[src/rtl/weight_preload_sequencer_pkg.sv]
// Shared types and default configuration for the weight preload sequencer and the mesh top.
package weight_preload_sequencer_pkg;

    localparam int unsigned DW_DEF         = 8;
    localparam int unsigned ROWS_DEF       = 8;
    localparam int unsigned COLS_DEF       = 2;
    localparam int unsigned ROW_W_DEF      = 3;
    localparam int unsigned COL_W_DEF      = 1;
    localparam int unsigned RUN_CYCLES_DEF = 12;
    localparam int unsigned CNT_W_DEF      = 4;

    typedef enum logic [1:0] {
        StIdle,
        StLoad,
        StFire,
        StRun
    } state_e;

    // Mesh write address is row-major: row in the upper bits, column in the lower bits.
    function automatic logic [ROW_W_DEF+COL_W_DEF-1:0] pack_addr(
        input logic [ROW_W_DEF-1:0] row,
        input logic [COL_W_DEF-1:0] col
    );
        return {row, col};
    endfunction

endpackage

[src/rtl/weight_preload_sequencer_if.sv]
// Ready/valid weight byte stream between the host DMA and the preload sequencer.
interface weight_preload_sequencer_if
    import weight_preload_sequencer_pkg::*;
#(
    parameter int unsigned DW = DW_DEF
) ();

    logic          s_valid;
    logic          s_ready;
    logic [DW-1:0] s_data;
    logic          s_last;

    modport master (
        output s_valid,
        output s_data,
        output s_last,
        input  s_ready
    );

    modport slave (
        input  s_valid,
        input  s_data,
        input  s_last,
        output s_ready
    );

endinterface

[src/rtl/weight_preload_sequencer_rowcol_counter.sv]
// Nested row/column position counter; column is the fast index. Flags the final position.
module weight_preload_sequencer_rowcol_counter #(
    parameter int unsigned ROWS  = 8,
    parameter int unsigned COLS  = 2,
    parameter int unsigned ROW_W = 3,
    parameter int unsigned COL_W = 1
) (
    input  logic             clk,
    input  logic             rst,
    input  logic             clr,
    input  logic             inc,
    output logic [ROW_W-1:0] row,
    output logic [COL_W-1:0] col,
    output logic             last
);

    localparam logic [ROW_W-1:0] RowMax = ROW_W'(ROWS - 1);
    localparam logic [COL_W-1:0] ColMax = COL_W'(COLS - 1);

    // Advance column first, carry into row; wrap at the final position.
    always_ff @(posedge clk or posedge rst) begin
        if (rst) begin
            row <= '0;
            col <= '0;
        end else if (clr) begin
            row <= '0;
            col <= '0;
        end else if (inc) begin
            if (col == ColMax) begin
                col <= '0;
                row <= (row == RowMax) ? '0 : row + 1'b1;
            end else begin
                col <= col + 1'b1;
            end
        end
    end

    // Final position of the mesh.
    always_comb begin
        last = (row == RowMax) && (col == ColMax);
    end

endmodule

[src/rtl/weight_preload_sequencer.sv]
// Converts a ready/valid weight stream into mesh preload writes, then starts the mesh and
// times its fixed compute window.
module weight_preload_sequencer
    import weight_preload_sequencer_pkg::*;
#(
    parameter int unsigned DW         = DW_DEF,
    parameter int unsigned ROWS       = ROWS_DEF,
    parameter int unsigned COLS       = COLS_DEF,
    parameter int unsigned ROW_W      = ROW_W_DEF,
    parameter int unsigned COL_W      = COL_W_DEF,
    parameter int unsigned RUN_CYCLES = RUN_CYCLES_DEF,
    parameter int unsigned CNT_W      = CNT_W_DEF
) (
    input  logic                   clk,
    input  logic                   rst,
    input  logic                   load_req,
    weight_preload_sequencer_if.slave stream,
    output logic                   preload_valid,
    output logic [ROW_W+COL_W-1:0] preload_addr,
    output logic [DW-1:0]          preload_data,
    output logic                   start,
    output logic                   busy,
    output logic                   done,
    output logic                   err
);

    localparam logic [CNT_W-1:0] RunLast = CNT_W'(RUN_CYCLES - 1);

    state_e           state_q, state_d;
    logic [ROW_W-1:0] row;
    logic [COL_W-1:0] col;
    logic             last_pos;
    logic             s_ready;
    logic             accept;
    logic             load_go;
    logic [CNT_W-1:0] cnt_q;

    assign stream.s_ready = s_ready;
    assign accept         = s_ready & stream.s_valid;

    weight_preload_sequencer_rowcol_counter #(
        .ROWS  (ROWS),
        .COLS  (COLS),
        .ROW_W (ROW_W),
        .COL_W (COL_W)
    ) u_rowcol (
        .clk  (clk),
        .rst  (rst),
        .clr  (load_go),
        .inc  (accept),
        .row  (row),
        .col  (col),
        .last (last_pos)
    );

    // State register.
    always_ff @(posedge clk or posedge rst) begin
        if (rst) begin
            state_q <= StIdle;
        end else begin
            state_q <= state_d;
        end
    end

    // Next-state decode; ready, start, done and busy depend on state only (plus run count).
    always_comb begin
        state_d = state_q;
        s_ready = 1'b0;
        start   = 1'b0;
        done    = 1'b0;
        busy    = 1'b0;
        load_go = 1'b0;
        unique case (state_q)
            StIdle: begin
                if (load_req) begin
                    load_go = 1'b1;
                    state_d = StLoad;
                end
            end
            StLoad: begin
                s_ready = 1'b1;
                busy    = 1'b1;
                if (stream.s_valid && last_pos) begin
                    state_d = StFire;
                end
            end
            StFire: begin
                // Coincides with the final registered write strobe.
                start   = 1'b1;
                busy    = 1'b1;
                state_d = StRun;
            end
            StRun: begin
                if (cnt_q == RunLast) begin
                    done    = 1'b1;
                    state_d = StIdle;
                end else begin
                    busy = 1'b1;
                end
            end
            default: state_d = StIdle;
        endcase
    end

    // Registered write port: one beat per accepted weight, address/data hold when idle.
    always_ff @(posedge clk or posedge rst) begin
        if (rst) begin
            preload_valid <= 1'b0;
            preload_addr  <= '0;
            preload_data  <= '0;
        end else begin
            preload_valid <= accept;
            if (accept) begin
                preload_addr <= {row, col};
                preload_data <= stream.s_data;
            end
        end
    end

    // Sticky framing error: s_last must mark exactly the final position.
    always_ff @(posedge clk or posedge rst) begin
        if (rst) begin
            err <= 1'b0;
        end else if (load_go) begin
            err <= 1'b0;
        end else if (accept && (stream.s_last != last_pos)) begin
            err <= 1'b1;
        end
    end

    // Compute window counter, zeroed while firing.
    always_ff @(posedge clk or posedge rst) begin
        if (rst) begin
            cnt_q <= '0;
        end else if (state_q == StFire) begin
            cnt_q <= '0;
        end else if (state_q == StRun) begin
            cnt_q <= cnt_q + 1'b1;
        end
    end

endmodule

[src/flat_wrapper.sv]
// flat-port wrapper written by rule: the top's interface ports become plain ports
module weight_preload_sequencer_flat import weight_preload_sequencer_pkg::*;
#(
    parameter int unsigned DW         = DW_DEF,
    parameter int unsigned ROWS       = ROWS_DEF,
    parameter int unsigned COLS       = COLS_DEF,
    parameter int unsigned ROW_W      = ROW_W_DEF,
    parameter int unsigned COL_W      = COL_W_DEF,
    parameter int unsigned RUN_CYCLES = RUN_CYCLES_DEF,
    parameter int unsigned CNT_W      = CNT_W_DEF
)
  (clk, rst, load_req, preload_valid, preload_addr, preload_data, start, busy, done, err, stream_s_valid, stream_s_data, stream_s_last, stream_s_ready);
  weight_preload_sequencer_if #(.DW(DW)) stream_i ();
  input  logic clk;
  input  logic rst;
  input  logic load_req;
  output logic preload_valid;
  output logic [ROW_W+COL_W-1:0] preload_addr;
  output logic [DW-1:0] preload_data;
  output logic start;
  output logic busy;
  output logic done;
  output logic err;
  input wire logic [$bits(stream_i.s_valid)-1:0] stream_s_valid;
  input wire logic [$bits(stream_i.s_data)-1:0] stream_s_data;
  input wire logic [$bits(stream_i.s_last)-1:0] stream_s_last;
  output wire logic [$bits(stream_i.s_ready)-1:0] stream_s_ready;
  assign stream_i.s_valid = stream_s_valid;
  assign stream_i.s_data = stream_s_data;
  assign stream_i.s_last = stream_s_last;
  assign stream_s_ready = stream_i.s_ready;
  weight_preload_sequencer #(.DW(DW), .ROWS(ROWS), .COLS(COLS), .ROW_W(ROW_W), .COL_W(COL_W), .RUN_CYCLES(RUN_CYCLES), .CNT_W(CNT_W)) u_core (.clk(clk), .rst(rst), .load_req(load_req), .stream(stream_i), .preload_valid(preload_valid), .preload_addr(preload_addr), .preload_data(preload_data), .start(start), .busy(busy), .done(done), .err(err));
endmodule
[config.mk]
export PLATFORM = ihp-sg13g2
export DESIGN_NAME = weight_preload_sequencer_flat
export DESIGN_NICKNAME = d
export VERILOG_FILES = /design/src/rtl/weight_preload_sequencer_pkg.sv /design/src/rtl/weight_preload_sequencer_if.sv /design/src/rtl/weight_preload_sequencer_rowcol_counter.sv /design/src/rtl/weight_preload_sequencer.sv /design/src/flat_wrapper.sv
export SDC_FILE = /design/constraint.sdc
export NUM_CORES = 1
export LEC_CHECK = 0
export BUFFER_PORTS_ARGS = -buffer_cell sg13g2_buf_2
export CORE_MARGIN = 25
export CORE_UTILIZATION = 25
export DETAILED_ROUTE_END_ITERATION = 8
export PLACE_DENSITY = 0.49
export SKIP_CTS_REPAIR_TIMING = 1
export SLEW_MARGIN = 40
export SYNTH_ARGS = -nofsm -noshare
export SYNTH_HDL_FRONTEND = slang
export SYNTH_HIERARCHICAL = 1
export SYNTH_SLANG_ARGS = --single-unit
[constraint.sdc]
create_clock -name clk -period 1.1 [get_ports clk]
set_input_delay 0 -clock clk [delete_from_list [all_inputs] [get_ports clk]]
set_output_delay 0 -clock clk [all_outputs]
set_load 0.005 [all_outputs]
# == Word level (Yosys, flattened, before mapping) ==
# Index checks and enable logic that the tools add are counted.
# totals
regBits,24
out_inout_bits,18
# op_classes
addsub,3
eq_ne,9
mux,23
bitwise_logic,1
n_reduce_logical,11
# ops
op,count
1-bit two-way mux,12
3-bit two-way mux,4
4-bit two-way mux,2
2-bit case mux with 4 select lines,1
2-bit nonzero test,4
2-bit two-way mux,3
4-bit by 1-bit adder with 4-bit output (second input constant),1
2-bit equality test (second input constant),2
4-bit equality test (second input constant),1
2-bit by 1-bit != test with 1-bit output (second input constant),2
3-bit by 1-bit adder with 3-bit output (second input constant),1
3-bit equality test (second input constant),1
1-bit logical AND,3
3-bit AND reduction,1
2-bit by 1-bit equality test with 1-bit output (second input constant),1
2-bit logical NOT,1
2-bit != test (second input constant),1
1-bit case mux with 2 select lines,1
2-bit AND reduction,1
2-bit OR reduction,1
1-bit adder (second input constant),1
1-bit bitwise AND,1
1-bit != test,1

# == Depth between registers and ports, before layout ==
# Gate-level depths: netlist of run 1.
# depth
ltp_word,6
mapped_depth,8

# == By module ==
# The synthesis of run 1 kept the hierarchy.
# by_module_without_submodules
mod,instances,cells_each,area_each_um2
weight_preload_sequencer,1,73,1620.3
weight_preload_sequencer_rowcol_counter,1,17,330.2

# == Least setup slack after synthesis of run 1 ==
# Ideal clock, no wire load.
# synth_timing
path_kind,register -> register
startpoint,reg u_core.state_q[0]
endpoint,reg u_core.u_rowcol.row[2]
setup_ns,0.121
arrival_time_ns,0.879
t_required_ns,0.979
slack_ns,0.100
stages_incl_launch_ff,9
path_buffers,3
synth_period_minus_slack_ns,1.000
path_cell_list,dfrbpq_1 buf_8 nand3b_1 buf_4 buf_16 inv_1 nand4_1 xor2_1 nor2_1
# synth_between
elab_chain_cells,5
# synth_rtl
item,line,rtl
"start, declared",weight_preload_sequencer.sv:29,"state_e state_q, state_d;"
"start signal, assigned",weight_preload_sequencer.sv:59,state_q <= StIdle;
"start signal, assigned",weight_preload_sequencer.sv:61,state_q <= state_d;
2-bit by 1-bit equality test with 1-bit output,weight_preload_sequencer.sv:73,unique case (state_q)
1-bit two-way mux,weight_preload_sequencer.sv:73,
1-bit bitwise AND,weight_preload_sequencer.sv:39,assign accept = s_ready & stream.s_valid;
via u_core.accept,weight_preload_sequencer.sv:34,logic accept;
2-bit nonzero test (no source line),n/a,
2-bit AND reduction (no source line),n/a,
"end signal, assigned",weight_preload_sequencer_rowcol_counter.sv:31,row <= (row == RowMax) ? '0 : row + 1'b1;
"end, declared",weight_preload_sequencer_rowcol_counter.sv:12,"output logic [ROW_W-1:0] row,"
# The timed path passes the listed nets, and every way through them passes these cells.
# A chain may end at the register's enable or synchronous reset.

# == Worst setup path in the final report of run 1 ==
# layout_timing
startpoint,reg u_core.state_q[1]
endpoint,out busy
# layout_between
elab_chain_cells,3
# layout_rtl
item,line,rtl
2-bit by 1-bit equality test with 1-bit output or 2-bit equality test (tied branches),weight_preload_sequencer.sv:73,
2-bit OR reduction (no source line),n/a,
1-bit case mux with 2 select lines (*),weight_preload_sequencer.sv:73,
"end, declared",flat_wrapper.sv:21,output logic busy;
# Every way passes the cells marked *; elsewhere a longest branch is shown, timed or not.

==> results_dict.tcl, run 1 <==
set metrics [dict create \
    nets 149 \
    cellPowerDensity_nw_per_um2 1310 \
    path_max_fanout 7 \
    path_class "reg2out" \
    cts_tree "built" \
    critPathLaunchType "flip-flop" \
    syn_to_final_growth_pct 20.7 \
    hold_violations 0 \
    grt_pass1_wl_um 5460 \
    final-setup-viol-count 0 \
    drc 0 \
    synth_area_um2 1950 \
    instances_no_fill 134 \
    fp.dieH_um 138 \
    via_per_inst 5.78 \
    die_area_um2 19100 \
    finClkSkew_ps 3.36 \
    synth_cells 90 \
    rrSetupSlack_ps 110 \
    grt_pass1_vias 830 \
    synthDistinctLibCells 23 \
    grt.total_usage 0.0265 \
    fp-row-count 22 \
    routedWlPerCell_um 27.2 \
    cts_buffers 5 \
    io_buffers 30 \
    cts_sinks 24 \
    slew_violations 0 \
    globalplace.congestion 0.486 \
    grt_max_degree 9 \
    drv_cap 0 \
    wl_um 3640 \
    postRouteAntennaNets 0 \
    cts.clk_slew.worst_paths_ps 40 \
    n_tap_cell 0 \
    io_pins 31 \
    fin_crit_ps 1020 \
    ir_worst_vdd_mv 5.12 \
    critPathBufInv 2 \
    leakage_nw 320 \
    grt_overflow 0 \
    syn_avg_cell_area_um2 21.7 \
    worstPathRequired_ps 1100 \
    endpoint_kind "output port" \
    drive_gt1_frac 0.299 \
    cts.path.max_buffers 2 \
    tightest_slew_ps 210 \
    synth_top_area_share 0.603 \
    hp-class "in2reg" \
    yosysWarnings 5 \
    fillCellCount 488 \
    relSlewSlack 0.916 \
    coreArea_um2 7300 \
    drv_fanout 0 \
    critPathMaxStageDelay_ps 180 \
    cp_cell_sequence "buf_1 -> nand3_1 -> nor3_2 -> nor2_1 -> buf_2" \
    synth_seq_area_share 0.603 \
    synthTopCellsByArea "dfrbpq_1 (60%), mux2_1 (8.4%), mux2_2 (3.1%), nor2_1 (3.0%), buf_16 (2.3%)" \
    yosys_register_bits 24 \
    status "complete, no violations" \
    critPathTopFamily "simple AND/OR/NAND/NOR gates" \
    dp_cells 123 \
    cts_max_level 2 \
    cp.arrival_ps 1020 \
    drt-initial-drc-count 34 \
    fp.dieW_um 138 \
    multi_input_area_um2 666 \
    vias 775 \
    diodes 0 \
    p_total_mw 3.08 \
    fmax_ghz 0.985 \
    start_util 0.267 \
    dpl_cell_area_um2 2180 \
    clk_latency_ps 190 \
    syn_nets 103 \
    cts-root-buf "buf_4" \
    dr.pass1.iters 4 \
    ff_latch_area_um2 1180 \
    antenna_found_initial 0 \
    fin_area_um2 2350 \
    period_share 0.923 \
    yosysTopAreaCell "dfrbpq_1" \
    hpwlAfterDp_um 2880 \
    slowest_stage "dfrbpq_1" \
]
report_power, final:
group	internal, mW	switching [mW]
registers	1.72	0.176
logic	0.494	0.344
clock network	0.168	0.175
total	2.38	0.695
Yosys cell counts:
library cell / number
buf_16: 1
or3_1: 2
a21o_1: 1
nand2_1: 6
nand3b_1: 2
nand2b_1: 2
o21ai_1: 3
mux2_2: 3
inv_1: 6
mux2_1: 9
xnor2_1: 2
nor3_1: 2
nand3_1: 5
nor2b_1: 2
nand4_1: 1
buf_4: 1
dfrbpq_1: 24
and4_1: 1
xor2_1: 3
and2_1: 1
a21oi_1: 4
buf_8: 1
nor2_1: 8
registers in the layout (all words and copies together), names as in the netlist:
signal / cells
u_core/preload_data: 8
u_core/cnt_q: 4
u_core/preload_addr: 4
u_core/u_rowcol/row: 3
u_core/state_q: 2
u_core/err: 1
u_core/preload_valid: 1
u_core/u_rowcol/col: 1
cells by family after synthesis:
| kind of cell | after synthesis | synth area share |
|---|---|---|
| AOI/OAI and AO/OA | 8 | 0.0391 |
| xor gates and xnor gates | 5 | 0.0372 |
| buffers and inverters | 9 | 0.0595 |
| DFF | 24 | 0.603 |
| muxes | 12 | 0.114 |
| and+or+nand+nor | 32 | 0.147 |
placed cells by master (no fill, tap or decap):
cell type,n
buf_2,31
dfrbpq_1,24
mux2_1,9
nor2_1,8
inv_1,6
nand2_1,6
buf_1,6
buf_4,5
dlygate4sd3_1,5
nand3_1,5
a21oi_1,4
o21ai_1,3
mux2_2,3
xor2_1,3
nand3b_1,2
nand2b_1,2
nor2b_1,2
or3_1,2
xnor2_1,2
nor3_2,1
and2_1,1
a21o_1,1
nor3_1,1
nand4_1,1
and4_1,1
through the flow:
stage | TNS, ps | utilization | hold slack [ps] | setup WS (ps)
finish | 0 | 0.322 | 17.3 | 84.6
CTS | -20.9 | 0.309 | -8.48 | -20.9
detailed placement | 0 | 0.299 | 197 | 113
floorplan | 0 | - | 131 | 99.8
global placement | 0 | 0.299 | 193 | 134
global route | -4.56 | 0.322 | 4.48 | -4.56
worst register-to-register path: cells and delay by family, from the launching register on:
family | cells | stage delay, ps
mux | 1 | 200
buf+inv | 2 | 410
simple gates | 1 | 80
flops | 1 | 180
layout make-up:
type / count / share of cell area
clock buffers: 5 / 0.0308
inverters: 6 / 0.0139
multi-input cells: 57 / 0.283
flip-flops and latches: 24 / 0.500
repair buffers: 42 / 0.173
worst paths after layout:
| check | cells after the start | start | endpoint |
|---|---|---|---|
| setup / recovery | 5 | u_core/state_q[1] | busy |
| hold / removal | 2 | stream_s_data[4] | u_core/preload_data[4] |
| setup reg to reg | 4 | u_core/state_q[1] | u_core/preload_data[0] |
| hold reg to reg | 1 | u_core/preload_data[6] | u_core/preload_data[6] |
| max in group asynchronous | 3 | rst | u_core/preload_data[7] |
| min in group asynchronous | 2 | rst | u_core/u_rowcol/col |
routing by layer:
metal	wire length (µm)	global-route usage	vias up	share of wire
Metal4	14	0	0	0.0038
Metal1	-	-	415	-
Metal3	1580	0.0421	2	0.43
Metal2	2050	0.0668	358	0.56
Metal5	0	0	-	0
Note: power is estimated with default switching activity, not from simulation.
==> inputs of run 2 (changes only) <==
--- a/config.mk
+++ b/config.mk
@@ -5,11 +5,14 @@
 export SDC_FILE = /design/constraint.sdc
 export NUM_CORES = 1
 export LEC_CHECK = 0
+export ABC_AREA = 1
 export BUFFER_PORTS_ARGS = -buffer_cell sg13g2_buf_2
+export CELL_PAD_IN_SITES_DETAIL_PLACEMENT = 1
+export CELL_PAD_IN_SITES_GLOBAL_PLACEMENT = 1
 export CORE_MARGIN = 25
 export CORE_UTILIZATION = 25
 export DETAILED_ROUTE_END_ITERATION = 8
-export PLACE_DENSITY = 0.49
+export PLACE_DENSITY = 0.58
 export SKIP_CTS_REPAIR_TIMING = 1
 export SLEW_MARGIN = 40
 export SYNTH_ARGS = -nofsm -noshare
==> results_dict.tcl, run 2 <==
set metrics [dict create \
    status "complete, no violations" \
    nets 185 \
    path_max_fanout 8 \
    drv_fanout 0 \
    ys_dominant_reg_cell "dfrbpq_1" \
    leakage_nw 331 \
    vias 919 \
    largest_reg_flops 8 \
    syn_nets 136 \
    clkPwrFrac 0.106 \
    synthTopCellsByArea "dfrbpq_1 (58%), o21ai_1 (6.2%), inv_1 (6.1%), nand2_2 (5.3%), a21oi_1 (4.9%)" \
    slew_violations 0 \
    fp.dieH_um 140 \
    die_area_um2 19700 \
    synth_top_area_share 0.575 \
    drc 0 \
    synth_cells 123 \
    fp-row-count 23 \
    antenna_found_initial 0 \
    layout_commonest_cell "buf_2" \
    instances_no_fill 170 \
    endpoint_kind "flip-flop" \
    finClkSkew_ps 0.949 \
    rsz0062_at_grt "no" \
    p_comb_frac 0.281 \
    ir_worst_vdd_mv 8.79 \
    tightest_slew_ps 243 \
    synth_seq_area_share 0.575 \
    top_regs "u_core/preload_data: 8 flops, u_core/cnt_q: 4 flops, u_core/preload_addr: 4 flops" \
    grt_max_degree 9 \
    fmax_ghz 1.03 \
    hp-class "in2reg" \
    grt_pass1_wl_um 6210 \
    setup_tns_ps 0 \
    regMostFlops "u_core/preload_data" \
    fillCellCount 569 \
    yosysWarnings 5 \
    cts.path.max_buffers 2 \
    dp_cells 157 \
    drive_gt1_frac 0.300 \
    worstPathRequired_ps 1160 \
    cts-root-buf "buf_4" \
    clk_latency_ps 190 \
    relSlewSlack 0.903 \
    cts_buffers 5 \
    grt_pass1_vias 962 \
    p_sw_mw 0.838 \
    globalplace.congestion 0.528 \
    p_int_mw 2.35 \
    cellPowerDensity_nw_per_um2 1280 \
    io_buffers 30 \
    dr.pass1.iters 4 \
    postRouteAntennaNets 0 \
    start_util 0.262 \
    drv_cap 0 \
    final_cell_mix "buf_2 (31), dfrbpq_1 (24), inv_1 (23)" \
    fp.dieW_um 140 \
    n_tap_cell 0 \
    critPathLaunchType "flip-flop" \
    hold_violations 0 \
    power.share.switching 0.263 \
    yosysTopAreaCell "dfrbpq_1" \
    synthTopCellsByCount "dfrbpq_1 (24), inv_1 (23), o21ai_1 (14)" \
    syn_avg_cell_area_um2 16.6 \
    cts_tree "built" \
    grt_overflow 0 \
    final-setup-viol-count 0 \
    cts_max_level 2 \
    yosys.cell_count.top_type "dfrbpq_1" \
    cts_sinks 24 \
    hold_ws_ps 54.4 \
    wl_um 4170 \
    seqPwrFrac 0.613 \
    drt-initial-drc-count 50 \
    yosys_register_bits 24 \
    syn_to_final_growth_pct 22.1 \
    cp.arrival_ps 1030 \
    final_util 0.320 \
    via_per_inst 5.41 \
    io_pins 31 \
    routedWlPerCell_um 24.5 \
    path_class "reg2reg" \
    grt.total_usage 0.0293 \
    fin_crit_ps 974 \
    period_share 0.885 \
    synthDistinctLibCells 18 \
    diodes 0 \
    synth_area_um2 2040 \
    coreArea_um2 7800 \
    hpwlAfterDp_um 3500 \
    cts.clk_slew.worst_paths_ps 40 \
]
-- run 2: metrics by stage --
| step | instance area [µm²] | setup WS (ps) | power [mW] |
|---|---|---|---|
| floorplan | 2040 | 213 | 2.51 |
| global placement | 2290 | 184 | 2.83 |
| detailed placement | 2290 | 127 | 2.87 |
| CTS | 2360 | 111 | 3.22 |
| global route | 2490 | 26.5 | 3.41 |
| finish | 2490 | 126 | 3.19 |
-- run 2: kinds of logic (layout without fill, tap and decap cells) --
| group | Yosys count | after routing | synth area share |
|---|---|---|---|
| compound gates | 25 | 25 | 0.111 |
| buf+inv | 28 | 75 | 0.115 |
| xor+xnor | 1 | 1 | 0.00710 |
| simple gates | 45 | 45 | 0.191 |
| flops | 24 | 24 | 0.575 |
-- run 2: worst paths after layout --
check	from	cells past startpoint	slack, ps	end
worst max-delay path	u_core/state_q[1]	7	130	u_core/preload_data[6]
worst min register to register	u_core/err	2	290	u_core/err
worst min-delay path	stream_s_last	4	50	u_core/err
worst max register to register	u_core/state_q[1]	7	130	u_core/preload_data[6]
max in group asynchronous	rst	3	680	u_core/state_q[1]
min in group asynchronous	rst	2	100	u_core/u_rowcol/col
-- run 2: layer usage --
layer / global-route usage / wire length [µm] / up-vias
Metal5: 0 / 0 / -
Metal4: 0 / 19 / 0
Metal3: 0.0499 / 1970 / 6
Metal2: 0.0692 / 2190 / 417
Metal1: - / - / 496
-- run 2: area by class of cell --
cell class	instances	area [µm²]	area share
inverter	25	143	0.0575
multi-input combinational	71	631	0.253
sequential	24	1180	0.471
clock buffer	5	72.6	0.0291
timing repair buffer	45	472	0.189
-- run 2: power groups by stage --
stage               clock [mW]  sequential, mW  combinational (mW)
global placement             0            1.96               0.869
global route             0.382            2.00                1.03
detailed placement           0            1.98               0.898
CTS                      0.356            1.96               0.901
floorplan                    0            1.94               0.574
finish                   0.339            1.95               0.895
-- run 2: critical path, cell delays in order (launching register included) --
cell and delay [ps]:
dfrbpq_1 260, inv_4 50, nand2_2 60, nor2b_2 120, buf_8 110, buf_2 130
nand2_2 60, o21ai_1 50
